===== src/rtl/regfile_write_arbiter_if.sv =====
// ============================================================================
// Module : regfile_write_arbiter_if
// Brief  : Requester / register-file bundle for the shared write-port arbiter.
// Rev    : 1.0  initial release
// ============================================================================
`default_nettype none

interface regfile_write_arbiter_if #(
    parameter int NUM_REQ = 3,
    parameter int DATA_W  = 8,
    parameter int SEL_W   = 2
) ();
    logic [NUM_REQ-1:0]        req_valid;
    logic [NUM_REQ-1:0]        req_ready;
    logic [NUM_REQ*SEL_W-1:0]  req_sel;
    logic [NUM_REQ*DATA_W-1:0] req_data;
    logic                      wr_hold;
    logic [SEL_W-1:0]          rd_sel;
    logic                      rd_stall;
    logic                      reg_write;
    logic [SEL_W-1:0]          reg_sel;
    logic [DATA_W-1:0]         data_in;
    logic                      illegal_sel;
    logic [7:0]                wr_count;

    modport slave (
        input  req_valid, req_sel, req_data, wr_hold, rd_sel,
        output req_ready, rd_stall, reg_write, reg_sel, data_in, illegal_sel, wr_count
    );

    modport master (
        output req_valid, req_sel, req_data, wr_hold, rd_sel,
        input  req_ready, rd_stall, reg_write, reg_sel, data_in, illegal_sel, wr_count
    );
endinterface

`default_nettype wire


===== src/rtl/regfile_write_arbiter.sv =====
// ============================================================================
// Module : regfile_write_arbiter
// Brief  : Round-robin arbiter for the register-file write port, muxing reg_sel.
// Rev    : 1.0  initial release
// ============================================================================
`default_nettype none

module regfile_write_arbiter #(
    parameter int NUM_REQ  = 3,
    parameter int DATA_W   = 8,
    parameter int SEL_W    = 2,
    parameter int NUM_REGS = 3
) (
    input  logic                    clk,
    input  logic                    rst,
    regfile_write_arbiter_if.slave  bus
);

    localparam int PTR_W = (NUM_REQ > 2) ? 2 : 1;
    localparam logic [PTR_W-1:0] c_last_idx = PTR_W'(NUM_REQ - 1);
    localparam logic [PTR_W-1:0] c_one      = PTR_W'(1);
    localparam logic [SEL_W:0]   c_regs_lim = (SEL_W + 1)'(NUM_REGS);

    typedef enum logic [0:0] {
        IDLE  = 1'b0,
        ISSUE = 1'b1
    } state_t;

    state_t              r_state;
    state_t              w_state_next;
    logic [PTR_W-1:0]    r_rr_ptr;
    logic [PTR_W-1:0]    w_rr_next;
    logic [SEL_W-1:0]    r_wr_sel;
    logic [DATA_W-1:0]   r_data;
    logic                r_illegal;
    logic [7:0]          r_count;

    logic [NUM_REQ-1:0]  w_grant;
    logic                w_any;
    logic [PTR_W-1:0]    w_scan;
    logic [PTR_W-1:0]    w_gidx;
    logic [SEL_W-1:0]    w_gsel;
    logic [DATA_W-1:0]   w_gdata;
    logic                w_legal;
    logic                w_drop;

    // Scan from the round-robin pointer; the first valid requester wins.
    always_comb begin
        w_grant = '0;
        w_any   = 1'b0;
        w_scan  = '0;
        w_gidx  = '0;
        if (!rst && !bus.wr_hold) begin
            for (int k = 0; k < NUM_REQ; k++) begin
                w_scan = PTR_W'((int'(r_rr_ptr) + k) % NUM_REQ);
                if (!w_any && bus.req_valid[w_scan]) begin
                    w_any           = 1'b1;
                    w_grant[w_scan] = 1'b1;
                    w_gidx          = w_scan;
                end
            end
        end
    end

    always_comb begin
        w_gsel  = '0;
        w_gdata = '0;
        for (int i = 0; i < NUM_REQ; i++) begin
            if (w_grant[i]) begin
                w_gsel  = bus.req_sel[i*SEL_W +: SEL_W];
                w_gdata = bus.req_data[i*DATA_W +: DATA_W];
            end
        end
    end

    assign w_legal   = ({1'b0, w_gsel} < c_regs_lim);
    assign w_drop    = w_any && !w_legal;
    assign w_rr_next = (w_gidx == c_last_idx) ? '0 : (w_gidx + c_one);

    always_ff @(posedge clk or posedge rst) begin
        if (rst) begin
            r_state <= IDLE;
        end else begin
            r_state <= w_state_next;
        end
    end

    // A dropped (illegal) grant still completes the handshake but never issues.
    always_comb begin
        w_state_next = IDLE;
        if (w_any && w_legal) begin
            w_state_next = ISSUE;
        end
    end

    always_ff @(posedge clk or posedge rst) begin
        if (rst) begin
            r_wr_sel  <= '0;
            r_data    <= '0;
            r_rr_ptr  <= '0;
            r_illegal <= 1'b0;
            r_count   <= 8'd0;
        end else begin
            if (w_any) begin
                r_wr_sel <= w_gsel;
                r_data   <= w_gdata;
                r_rr_ptr <= w_rr_next;
            end
            if (w_drop) begin
                r_illegal <= 1'b1;
            end
            if (r_state == ISSUE && r_count != 8'hFF) begin
                r_count <= r_count + 8'd1;
            end
        end
    end

    assign bus.req_ready   = w_grant;
    assign bus.reg_write   = (r_state == ISSUE);
    assign bus.rd_stall    = (r_state == ISSUE);
    assign bus.reg_sel     = (r_state == ISSUE) ? r_wr_sel : bus.rd_sel;
    assign bus.data_in     = r_data;
    assign bus.illegal_sel = r_illegal;
    assign bus.wr_count    = r_count;

endmodule

`default_nettype wire


===== src/flat_wrapper.sv =====
// flat-port wrapper written by rule: the top's interface ports become plain ports
module regfile_write_arbiter_flat 
#(
    parameter int NUM_REQ  = 3,
    parameter int DATA_W   = 8,
    parameter int SEL_W    = 2,
    parameter int NUM_REGS = 3
)
  (clk, rst, bus_req_valid, bus_req_sel, bus_req_data, bus_wr_hold, bus_rd_sel, bus_req_ready, bus_rd_stall, bus_reg_write, bus_reg_sel, bus_data_in, bus_illegal_sel, bus_wr_count);
  regfile_write_arbiter_if #(.NUM_REQ(NUM_REQ), .DATA_W(DATA_W), .SEL_W(SEL_W)) bus_i ();
  input  logic clk;
  input  logic rst;
  input wire logic [$bits(bus_i.req_valid)-1:0] bus_req_valid;
  input wire logic [$bits(bus_i.req_sel)-1:0] bus_req_sel;
  input wire logic [$bits(bus_i.req_data)-1:0] bus_req_data;
  input wire logic [$bits(bus_i.wr_hold)-1:0] bus_wr_hold;
  input wire logic [$bits(bus_i.rd_sel)-1:0] bus_rd_sel;
  output wire logic [$bits(bus_i.req_ready)-1:0] bus_req_ready;
  output wire logic [$bits(bus_i.rd_stall)-1:0] bus_rd_stall;
  output wire logic [$bits(bus_i.reg_write)-1:0] bus_reg_write;
  output wire logic [$bits(bus_i.reg_sel)-1:0] bus_reg_sel;
  output wire logic [$bits(bus_i.data_in)-1:0] bus_data_in;
  output wire logic [$bits(bus_i.illegal_sel)-1:0] bus_illegal_sel;
  output wire logic [$bits(bus_i.wr_count)-1:0] bus_wr_count;
  assign bus_i.req_valid = bus_req_valid;
  assign bus_i.req_sel = bus_req_sel;
  assign bus_i.req_data = bus_req_data;
  assign bus_i.wr_hold = bus_wr_hold;
  assign bus_i.rd_sel = bus_rd_sel;
  assign bus_req_ready = bus_i.req_ready;
  assign bus_rd_stall = bus_i.rd_stall;
  assign bus_reg_write = bus_i.reg_write;
  assign bus_reg_sel = bus_i.reg_sel;
  assign bus_data_in = bus_i.data_in;
  assign bus_illegal_sel = bus_i.illegal_sel;
  assign bus_wr_count = bus_i.wr_count;
  regfile_write_arbiter #(.NUM_REQ(NUM_REQ), .DATA_W(DATA_W), .SEL_W(SEL_W), .NUM_REGS(NUM_REGS)) u_core (.clk(clk), .rst(rst), .bus(bus_i));
endmodule

===== config.mk =====
export PLATFORM = asap7
export DESIGN_NAME = regfile_write_arbiter_flat
export DESIGN_NICKNAME = d
export VERILOG_FILES = /design/src/rtl/regfile_write_arbiter_if.sv /design/src/rtl/regfile_write_arbiter.sv /design/src/flat_wrapper.sv
export SDC_FILE = /design/constraint.sdc
export NUM_CORES = 1
export LEC_CHECK = 0
export ABC_AREA = 1
export BUFFER_PORTS_ARGS = -buffer_cell BUFx2_ASAP7_75t_R
export CAP_MARGIN = 20
export CORE_ASPECT_RATIO = 0.75
export CORE_MARGIN = 2
export CORE_UTILIZATION = 35
export CORNER = BC
export CTS_CLUSTER_DIAMETER = 5
export CTS_CLUSTER_SIZE = 28
export DETAILED_ROUTE_END_ITERATION = 16
export SETUP_SLACK_MARGIN = 30.0
export SLEW_MARGIN = 30
export SYNTH_ARGS = -nofsm -noshare
export SYNTH_HDL_FRONTEND = slang
export SYNTH_SLANG_ARGS = --single-unit

===== constraint.sdc =====
# times in ps, capacitances in fF
create_clock -name clk -period 270 [get_ports clk]
set_input_delay 27 -clock clk [delete_from_list [all_inputs] [get_ports clk]]
set_output_delay 27 -clock clk [all_outputs]
set_load 1 [all_outputs]

==> reports/qor.yml, run 1 <==
destination_of_the_worst_register_to_register_timing_path: "u_core.bus.illegal_sel$_DFFE_PP0P_"
drc: 0
r2r_slack_ps: 27
finalSetupViolCount: 0
path_class: "reg2out"
synth.lib_cells_used.distinct: 26
crit_path_start_kind: "flop"
slew_headroom_pct: 56.8
cts_buffers: 3
ys_dominant_reg_cell: "DFFASRHQNx1"
critPathRequiredTime_ps: 243
number_of_global_route_vias_before_repair: 1786
fin_setup_tns_ps: 0
post_synth.cell_area_avg_um2: 0.129
floorplan.initialDensity_pct: 37.3
total_iterations_of_the_first_detailed_routing_run: 2
final-max-slew-violation-count: 0
yosysTopAreaCellShare_pct: 35.0
num_antenna_cells: 0
global_route.usage.total_pct: 4.52
synth_area_leaders: "DFFASRHQNx1 (35%), NOR2x1 (7.7%), NAND2x1 (6.6%), AOI21x1 (6.4%), INVx1 (5.7%)"
detail-route-antenna-nets: 0
post_layout_nonfiller_instances: 338
grt_setup_unrepaired: "yes"
min_path_type: "in2reg"
detail_route.wl_per_cell_um: 1.66
die_area_um2: 151
io_buffers: 61
finalCoreUtilization_pct: 51.7
nets: 327
crit_path_max_fanout: 4
dr_total_vias: 1883
synth.cell_area_um2: 23.8
synthDominantAreaCellType: "DFFASRHQNx1"
postSynth.asyncResetShare_pct: 100
num_rows: 25
yosys.cell_count.top_type: "INVx1"
placed_cells: 311
count_of_routing_violations_after_the_opening_detailed_route_iteration: 23
post_synth_most_frequent_cells: "INVx1 (31), DFFASRHQNx1 (22), NOR2x1 (21)"
yosysWarningCount: 1
htree_num_levels: 1
final_clock_skew_ps: 2.91
finalCriticalPeriod_ps: 253
grt_first_pass_wirelength_um: 882
critPathCaptureType: "primary output"
io_pins: 62
detailed_place_hpwl_um: 458
worst_r2r_path_depth: 11
cellPowerDensity_nw_per_um2: 20600
drv.max_cap_violation_count: 0
max_freq_mhz: 3950
pin_count_of_the_biggest_net_entering_global_routing: 23
hold_path_stages: 3
drive_gt1_share_pct: 42.7
timing.hold.worst_endpoint: "u_core.bus.data_in[3]$_DFFE_PP0P_"
clock_sinks: 22
post_drt_via_cell_ratio: 5.57
die_w_um: 13.5
total_leakage_power_nw: 17.7
flow.area_growth_from_synthesis_pct: 38.6
critical_r2r_launch: "u_core.r_rr_ptr[0]$_DFFE_PP0P_"
grt.overflow.total: 0
clk-insertion-delay-late_ps: 36
postLayoutSetupSlackWorst_ps: 17.1
fp.dieH_um: 11.1
syn_inst: 184
power.ir.vdd_worst_uv: 3750
transition_time_at_the_pin_with_the_least_slew_margin_ps: 138
critPathArrivalTime_ps: 226
clk_slew_on_worst_s_h_paths_ps: 29
detail_route.wirelength_um: 561
yosysSeqAreaShare_pct: 35.0
cts-root-buf: "BUFx2"
dpl_worst_slack_ps: 23.0
final-hold-violation-count: 0
floorplan.core_area_um2: 63.8
outcome: "finished, final reports clean"
finalWeightedCongestion: 0.520
ys_seq_elements: 22
cts_max_path_buffers: 2
tritoncts: "done"
timing.final.crit_share_pct: 93.7
hp-start: "bus_req_data[3]"
-- flip-flops by register name, summed over array words and instances, names as in the netlist --
register and flops:
u_core.bus.wr_count 8, u_core.bus.rd_stall 1, u_core.r_rr_ptr 2, u_core.bus.data_in 8
u_core.bus.illegal_sel 1, u_core.r_wr_sel 2
-- critical path, cell delays in order, from the launching register on --
cell and delay (ps):
DFFASRHQNx1 60, INVx2 23, NOR2x2 12, NAND2x1 10, NAND2x1 8, NOR2x1 11
NOR2x2 13, AOI21x1 11, AOI21x1 9, BUFx3 16, BUFx3 13
-- final cells by class --
class	count	area (um2)
Tie cell	22	0.962
Inverter	37	1.72
Tap cell	50	1.46
Fill cell	373	30.8
Clock buffer	3	0.219
Sequential cell	22	8.34
Timing Repair Buffer	88	7.03
Clock inverter	1	0.0729
Multi-Input combinational cell	115	13.2
-- power by group --
group | leakage, nW | switching [W] | total, W | internal, W
Combinational | 15.0 | 0.000220 | 0.000430 | 0.000210
Clock | 0.179 | 0.0000401 | 0.0000575 | 0.0000174
Sequential | 2.48 | 0.0000291 | 0.000194 | 0.000164
Total | 17.7 | 0.000290 | 0.000681 | 0.000392
-- per-layer routing --
| layer | routed length (um) | global-route usage [%] | up-vias |
|---|---|---|---|
| M2 | 196 | 8.70 | 987 |
| M3 | 243 | 8.07 | 101 |
| M1 | - | - | 768 |
| M7 | 0 | 0 | - |
| M4 | 89 | 4.08 | 27 |
| M5 | 31 | 1.45 | 0 |
| M6 | 0 | 0 | 0 |
-- metrics by stage --
stage                     power, W  hold WS, ps  area, um2
after floorplan           0.000498         28.4       24.7
after global placement    0.000560         37.6       30.0
after detailed placement  0.000560         38.3       30.0
after CTS                 0.000667        0.864       32.0
after global routing      0.000712       0.0172       33.0
final                     0.000681         1.46       33.0
-- placed cells by master (no fill, tap or decap), drive strengths merged, types with 7 or more instances in the layout --
cell       instances
AO21              10
AO22               8
AOI21             13
AOI22              8
BUF               91
DFFASRHQN         22
INV               38
NAND2             20
NOR2              23
OAI21              7
TIEHI             22
-- cell families after synthesis --
logic type	Yosys count	synth area share (%)
other	1	0.184
XOR/XNOR	6	4.10
AO/OA/AOI/OAI	46	22.9
AND/OR/NAND/NOR	63	26.3
buffers and inverters	46	11.4
flip-flops	22	35.0
-- how the worst max path moves through the flow --
| stage | cells past startpoint | startpoint | endpoint |
|---|---|---|---|
| 2_1_floorplan | 9 | u_core.bus.wr_count[1]$_DFFE_PP0P_ | u_core.bus.wr_count[2]$_DFFE_PP0P_ |
| 3_3_place_gp | 8 | u_core.r_rr_ptr[0]$_DFFE_PP0P_ | bus_req_ready[1] |
| 3_5_place_dp | 8 | u_core.r_rr_ptr[0]$_DFFE_PP0P_ | bus_req_ready[1] |
| 4_1_cts | 10 | u_core.r_rr_ptr[0]$_DFFE_PP0P_ | bus_req_ready[0] |
| 5_1_grt | 10 | u_core.r_rr_ptr[0]$_DFFE_PP0P_ | bus_req_ready[0] |
| 6_report | 10 | u_core.r_rr_ptr[0]$_DFFE_PP0P_ | bus_req_ready[0] |
-- timing repair --
action	4_1_cts	5_1_grt
setup buffers	11	4
hold buffers	4	4
endpoints found under the hold margin	4	2
gates resized for setup	6	7
gates cloned	0	0
pin swaps	5	6
setup endpoints to repair	14	13
(Power assumes the default switching activity.)
==> inputs of run 2 (changes only) <==
--- a/config.mk
+++ b/config.mk
@@ -15,7 +15,6 @@
 export CTS_CLUSTER_DIAMETER = 5
 export CTS_CLUSTER_SIZE = 28
 export DETAILED_ROUTE_END_ITERATION = 16
-export SETUP_SLACK_MARGIN = 30.0
 export SLEW_MARGIN = 30
 export SYNTH_ARGS = -nofsm -noshare
 export SYNTH_HDL_FRONTEND = slang
==> constraint.sdc (replaced) <==
# times in ps, capacitances in fF
create_clock -name clk -period 270 [get_ports clk]
set_input_delay 54 -clock clk [delete_from_list [all_inputs] [get_ports clk]]
set_output_delay 54 -clock clk [all_outputs]
set_load 1 [all_outputs]
==> run 2 against run 1 <==
  * Flip-flop and latch count stayed put
  * Non-clock buffer count down 8
  * Cell count shrank 2.4%
  * Critical path depth fell by 1
  * Critical endpoint is now bus_req_ready[2]
  * Core utilization is 1.1 points lower
  * Die area unchanged
  * Highest routed layer unchanged
  * Sequential power about the same
  * Setup slack got worse by 12 ps
  * Wire length shrank 1.4%
==> reports/qor.yml, run 2 (synthesis gave the netlist of run 1 again) <==
transition_time_at_the_pin_with_the_least_slew_margin_ps: 141  # +2.94 ps
cts_buffers: 3  # unchanged
cellPowerDensity_nw_per_um2: 21500  # +4.0%
post_drt_via_cell_ratio: 5.49  # -1.4%
detailed_place_hpwl_um: 469  # +2.5%
grt_first_pass_wirelength_um: 864  # -2.0%
commonest_non_fill_non_tap_cell_in_the_layout: "BUFx2"
tritoncts: "done"
total_iterations_of_the_first_detailed_routing_run: 4  # +2
finalCriticalPeriod_ps: 265  # +12.0 ps
crit_chain: "INVx2 -> NOR2x2 -> NAND2x1 -> NAND2x1 -> NOR2x1 -> NOR2x2 -> AOI21x1 -> AOI21x1 -> BUFx3"
timing.critical_path.slowest_cell_delay_ps: 59  # -2 ps
number_of_global_route_vias_before_repair: 1699  # -4.9%
clk-insertion-delay-late_ps: 35  # about the same
crit_path_max_fanout: 5  # +1
critical_r2r_launch: "u_core.r_rr_ptr[1]$_DFFE_PP0P_"
finalWeightedCongestion: 0.534  # +2.6%
critPathRequiredTime_ps: 216  # -27 ps
detail_route.wirelength_um: 553  # -1.4%
htree_num_levels: 1  # unchanged
pin_count_of_the_biggest_net_entering_global_routing: 23  # unchanged
cts_max_path_buffers: 2  # unchanged
detail_route.wl_per_cell_um: 1.68  # +0.96%
power.clock.fraction_pct: 10.0  # +1.6 points
share_comb_of_total_power_pct: 61.9  # -1.3 points
min_path_type: "in2reg"
post_dp_cell_area_um2: 30.2  # +0.39%
slew_headroom_pct: 55.9  # -0.92 points
floorplan.core_area_um2: 63.8  # unchanged
finalInstanceArea_um2: 32.3  # -2.2%
destination_of_the_worst_register_to_register_timing_path: "u_core.bus.data_in[7]$_DFFE_PP0P_"
io_pins: 62  # unchanged
mostFrequentLayoutCells: "BUFx2 (61), INVx1 (31), DFFASRHQNx1 (22), TIEHIx1 (22), BUFx3 (20)"
clock_sinks: 22  # unchanged
max_freq_mhz: 3770  # -4.5%
internal_power_consumption_w: 0.000408  # +4.1%
detail-route-antenna-nets: 0  # unchanged
drive_gt1_share_pct: 40.4  # -2.4 points
switching_component_of_the_power_w: 0.000285  # -1.5%
dr_total_vias: 1813  # -3.7%
num_antenna_cells: 0  # unchanged
final-hold-violation-count: 0  # unchanged
m3_length_um: 217  # -11%
nets: 319  # -2.4%
grt.overflow.total: 0  # unchanged
global_route.usage.total_pct: 4.48  # -0.041 points
dpl_worst_slack_ps: 16.2  # -6.75 ps
num_rows: 25  # unchanged
switching_share_pct: 41.2  # -1.3 points
die_w_um: 13.5  # unchanged
count_of_routing_violations_after_the_opening_detailed_route_iteration: 20  # -13%
timing.hold.worst_endpoint: "u_core.bus.data_in[6]$_DFFE_PP0P_"
cts-root-buf: "BUFx2"
final-max-slew-violation-count: 0  # unchanged
fp.dieH_um: 11.1  # unchanged
fin_worst_hold_slack_ps: 27.7  # +26.3 ps
worst_r2r_path_depth: 10  # -1
critPathCaptureType: "primary output"
fillerInstances: 370  # -0.80%
flow.area_growth_from_synthesis_pct: 35.5
hold_buffer_count_at_cts: 0  # -4
timing.final.crit_share_pct: 98.1  # +4.4 points
io_buffers: 61  # unchanged
grt_setup_unrepaired: "yes"
die_area_um2: 151  # unchanged
clk_slew_on_worst_s_h_paths_ps: 27  # -2 ps
postLayoutSetupSlackWorst_ps: 5.08  # -12.0 ps
routed_length_on_m2_um: 202  # +3.1%
drv.max_cap_violation_count: 0  # unchanged
drc: 0  # unchanged
routed-wl-m4_um: 98  # +10%
power.ir.vdd_worst_uv: 5140  # +37%
cpMaxStageDelayCell: "DFFASRHQNx1"
final_clock_skew_ps: 3.02  # +0.108 ps
total_leakage_power_nw: 17.0  # -3.6%
outcome: "finished, final reports clean"
crit_path_start_kind: "flop"
seqPwrFrac_pct: 28.1  # -0.3 points
path_class: "reg2out"
r2r_slack_ps: 29  # +2 ps
critPathArrivalTime_ps: 211  # -15 ps
hp-start: "bus_req_data[14]"
hold_path_stages: 3  # unchanged
floorplan.initialDensity_pct: 37.3  # unchanged
finalSetupViolCount: 0  # unchanged
run 2: cell count changes in the layout (fill, tap and decap cells not counted), sizes merged:
cell / previous run / this run
BUF: 91 / 84
INV: 38 / 37
run 2: area by class of cell:
type | instances | area, um2 | area share [%]
Sequential cell | 22 | 8.34 | 25.8
Clock buffer | 4 | 0.394 | 1.22
Tie cell | 22 | 0.962 | 2.98
Tap cell | 50 | 1.46 | 4.52
Inverter | 37 | 1.71 | 5.28
Timing Repair Buffer | 80 | 6.27 | 19.4
Multi-Input combinational cell | 115 | 13.2 | 40.7
run 2: metal layers:
metal | global-route usage [%] | vias to the layer above | part of all wire (%)
M7 | 0 | - | 0
M6 | 0 | 0 | 0
M5 | 1.61 | 0 | 6.3
M4 | 4.26 | 31 | 18
M3 | 7.48 | 108 | 39
M2 | 8.87 | 922 | 37
M1 | - | 752 | -
run 2: through the flow:
step                utilization [%]  std cells  total power, W  TNS [ps]
floorplan                         -        205        0.000498         0
finish                         50.6        330        0.000693         0
global placement               47.3        313        0.000563         0
global route                   50.6        330        0.000723     -10.5
CTS                            49.5        325        0.000672    -0.915
detailed placement             47.3        313        0.000564         0
run 2: repair_timing:
item	in CTS	in global routing
setup buffers	8	5
endpoints found under the setup margin	3	3
resized for setup	4	4
pin swaps	6	6
run 2: critical path: cells and delay by family, from the launching register on:
kind | cells | cell delay, ps
simple gates | 5 | 54
buf+inv | 2 | 40
flops | 1 | 59
compound gates | 2 | 21
run 2: power by group through the flow:
stage,sequential (W),clock [W],combinational (W)
after detailed placement,0.000207,0,0.000358
final,0.000195,0.0000692,0.000429
after global placement,0.000206,0,0.000357
after global routing,0.000197,0.0000733,0.000452
after floorplan,0.000192,0,0.000305
after CTS,0.000196,0.0000704,0.000406
run 2: worst max-delay path by stage:
stage | from | to | slack (ps) | depth (start not counted)
after global routing | u_core.r_rr_ptr[1]$_DFFE_PP0P_ | bus_req_ready[2] | -4 | 9
after floorplan | u_core.r_rr_ptr[0]$_DFFE_PP0P_ | bus_req_ready[1] | 33 | 10
after global placement | u_core.r_rr_ptr[0]$_DFFE_PP0P_ | bus_req_ready[2] | 19 | 8
final | u_core.r_rr_ptr[1]$_DFFE_PP0P_ | bus_req_ready[2] | 5 | 9
after detailed placement | u_core.r_rr_ptr[0]$_DFFE_PP0P_ | bus_req_ready[2] | 16 | 8
after CTS | u_core.r_rr_ptr[1]$_DFFE_PP0P_ | bus_req_ready[2] | -0.5 | 9
==> inputs of run 3 (changes only) <==
--- a/config.mk
+++ b/config.mk
@@ -15,6 +15,7 @@
 export CTS_CLUSTER_DIAMETER = 5
 export CTS_CLUSTER_SIZE = 28
 export DETAILED_ROUTE_END_ITERATION = 16
+export PLACE_DENSITY_LB_ADDON = 0.05
 export SLEW_MARGIN = 30
 export SYNTH_ARGS = -nofsm -noshare
 export SYNTH_HDL_FRONTEND = slang
==> constraint.sdc (replaced) <==
# times in ps, capacitances in fF
create_clock -name clk -period 270 [get_ports clk]
set_input_delay 27 -clock clk [delete_from_list [all_inputs] [get_ports clk]]
set_output_delay 27 -clock clk [all_outputs]
set_load 1 [all_outputs]
==> run 3 against run 2 <==
  * Sequential share of layout area decreased by 0.36 points
  * Register-to-register slack got worse by 12 ps
  * Total power decreased by 2.9%
  * Core utilization increased by 0.71 points
  * Non-clock buffer count increased by 10
  * Flip-flop and latch count unchanged
==> reports/qor.yml, run 3 (synthesis gave the netlist of run 1 again) <==
outcome: "finished, final reports clean"
finalWeightedCongestion: 0.511  # -4.3%
critPathArrivalTime_ps: 237  # +26 ps
mostFrequentLayoutCells: "BUFx2 (74), INVx1 (31), DFFASRHQNx1 (22), TIEHIx1 (22), NOR2x1 (20)"
commonest_non_fill_non_tap_cell_in_the_layout: "BUFx2"
drive_gt1_share_pct: 41.7  # +1.4 points
finalCriticalPeriod_ps: 264  # -0.715 ps
max_freq_mhz: 3790  # +0.27%
power.ir.vdd_worst_uv: 4250  # -17%
count_of_routing_violations_after_the_opening_detailed_route_iteration: 6  # -70%
detail_route.wirelength_um: 588  # +6.3%
detail_route.wl_per_cell_um: 1.73  # +3.2%
detail-route-antenna-nets: 0  # unchanged
crit_path_max_fanout: 6  # +1
path_class: "reg2out"
grt_setup_unrepaired: "yes"
slew_headroom_pct: 56.5  # +0.63 points
clock_sinks: 22  # unchanged
cts-root-buf: "BUFx2"
flow.area_growth_from_synthesis_pct: 37.4
critPathRequiredTime_ps: 243  # +27 ps
tritoncts: "done"
die_area_um2: 151  # unchanged
fp.dieH_um: 11.1  # unchanged
clk-insertion-delay-late_ps: 36  # about the same
cts_buffers: 3  # unchanged
drv.max_cap_violation_count: 0  # unchanged
global_route.peak_usage_layer: "M2"
dr_total_vias: 1917  # +5.7%
final-max-slew-violation-count: 0  # unchanged
min_path_type: "in2reg"
cts_max_path_buffers: 2  # unchanged
placed_cells: 310  # -0.96%
finalInstanceArea_um2: 32.7  # +1.4%
cellPowerDensity_nw_per_um2: 20600  # -4.3%
floorplan.initialDensity_pct: 37.3  # unchanged
final_clock_skew_ps: 3.55  # +0.529 ps
io_buffers: 61  # unchanged
detailed_place_hpwl_um: 471  # +0.32%
grtUsagem2_pct: 11.3  # +2.4 points
gr-usage-m4_pct: 2.36  # -1.9 points
pin_count_of_the_biggest_net_entering_global_routing: 23  # unchanged
io_pins: 62  # unchanged
num_antenna_cells: 0  # unchanged
htree_num_levels: 1  # unchanged
grt_first_pass_wirelength_um: 906  # +4.9%
grt.overflow.total: 0  # unchanged
nets: 329  # +3.1%
global_route.usage.total_pct: 4.68  # +0.20 points
clk_slew_on_worst_s_h_paths_ps: 30  # +2 ps
timing.final.crit_share_pct: 97.9  # -0.26 points
crit_path_start_kind: "flop"
finalSetupViolCount: 0  # unchanged
num_rows: 25  # unchanged
post_layout_nonfiller_instances: 340  # +3.0%
critPathCaptureType: "primary output"
post_drt_via_cell_ratio: 5.64  # +2.6%
total_leakage_power_nw: 17.3  # +1.4%
die_w_um: 13.5  # unchanged
r2r_slack_ps: 17  # -12 ps
drc: 0  # unchanged
m3_layer_usage_reported_by_global_route_pct: 7.83  # +0.34 points
number_of_global_route_vias_before_repair: 1715  # +0.94%
total_iterations_of_the_first_detailed_routing_run: 2  # -2
floorplan.core_area_um2: 63.8  # unchanged
final-hold-violation-count: 0  # unchanged
post_dp_cell_area_um2: 29.9  # -0.68%
transition_time_at_the_pin_with_the_least_slew_margin_ps: 139  # -2.01 ps
-- run 3: cell types whose count changed in the layout (fill, tap and decap cells not counted), sizes merged --
cell  delta
INV      +1
BUF      +9
-- run 3: repair_timing --
| item | CTS | global route |
|---|---|---|
| setup buffers | 7 | 9 |
| cloned | 0 | 0 |
| hold buffers | 5 | 5 |
| hold endpoints to repair | 4 | 4 |
| resized for setup | 1 | 2 |
| endpoints found under the setup margin | 3 | 2 |
| pin swaps | 1 | 1 |
-- run 3: per-layer routing --
metal | vias up | wire (um)
M1 | 772 | -
M2 | 1002 | 264
M3 | 111 | 233
M4 | 32 | 59
M5 | 0 | 30
M6 | 0 | 0
M7 | - | 0
-- run 3: worst paths after layout --
check | cells past startpoint | end | start
max | 10 | bus_req_ready[0] | u_core.r_rr_ptr[0]$_DFFE_PP0P_
min | 3 | u_core.bus.data_in[5]$_DFFE_PP0P_ | bus_req_data[21]
max reg2reg | 13 | u_core.bus.data_in[0]$_DFFE_PP0P_ | u_core.r_rr_ptr[0]$_DFFE_PP0P_
min reg2reg | 1 | u_core.bus.illegal_sel$_DFFE_PP0P_ | u_core.bus.illegal_sel$_DFFE_PP0P_
max in group asynchronous | 2 | u_core.bus.data_in[7]$_DFFE_PP0P_ | rst
min in group asynchronous | 2 | u_core.r_wr_sel[1]$_DFFE_PP0P_ | rst
-- run 3: cell type report --
class / count / area [um2]
Fill cell: 346 / 31.1
Clock buffer: 3 / 0.219
Tap cell: 50 / 1.46
Tie cell: 22 / 0.962
Multi-Input combinational cell: 115 / 12.9
Sequential cell: 22 / 8.34
Timing Repair Buffer: 90 / 7.07
Clock inverter: 1 / 0.0729
Inverter: 37 / 1.71
-- run 3: report_power, final --
part	leakage (nW)	internal [W]	switching [W]
Combinational	14.6	0.000206	0.000217
Clock	0.179	0.0000174	0.0000402
Sequential	2.48	0.000164	0.0000280
-- run 3: worst max-delay path, cell delays in order (launching register included) --
cell	delay (ps)
DFFASRHQNx1	50
BUFx6f	19
XOR2x1	23
NOR2x2	13
INVx2	10
NAND2x2	12
NOR2x2	11
AOI21x1	11
AOI21x1	16
BUFx6f	19
BUFx2	14
-- run 3: per-stage QoR --
step | power, W | worst slack, ps | hold slack, ps | setup TNS [ps] | utilization (%)
floorplan | 0.000498 | 48.8 | 28.4 | 0 | -
global placement | 0.000563 | 21.2 | 38.7 | 0 | 46.9
detailed placement | 0.000561 | 21.7 | 38.4 | 0 | 46.9
CTS | 0.000652 | 0.474 | 0.0215 | 0 | 49.2
global route | 0.000702 | -3.64 | 0.0834 | -4.09 | 51.3
finish | 0.000673 | 5.80 | 2.39 | 0 | 51.3
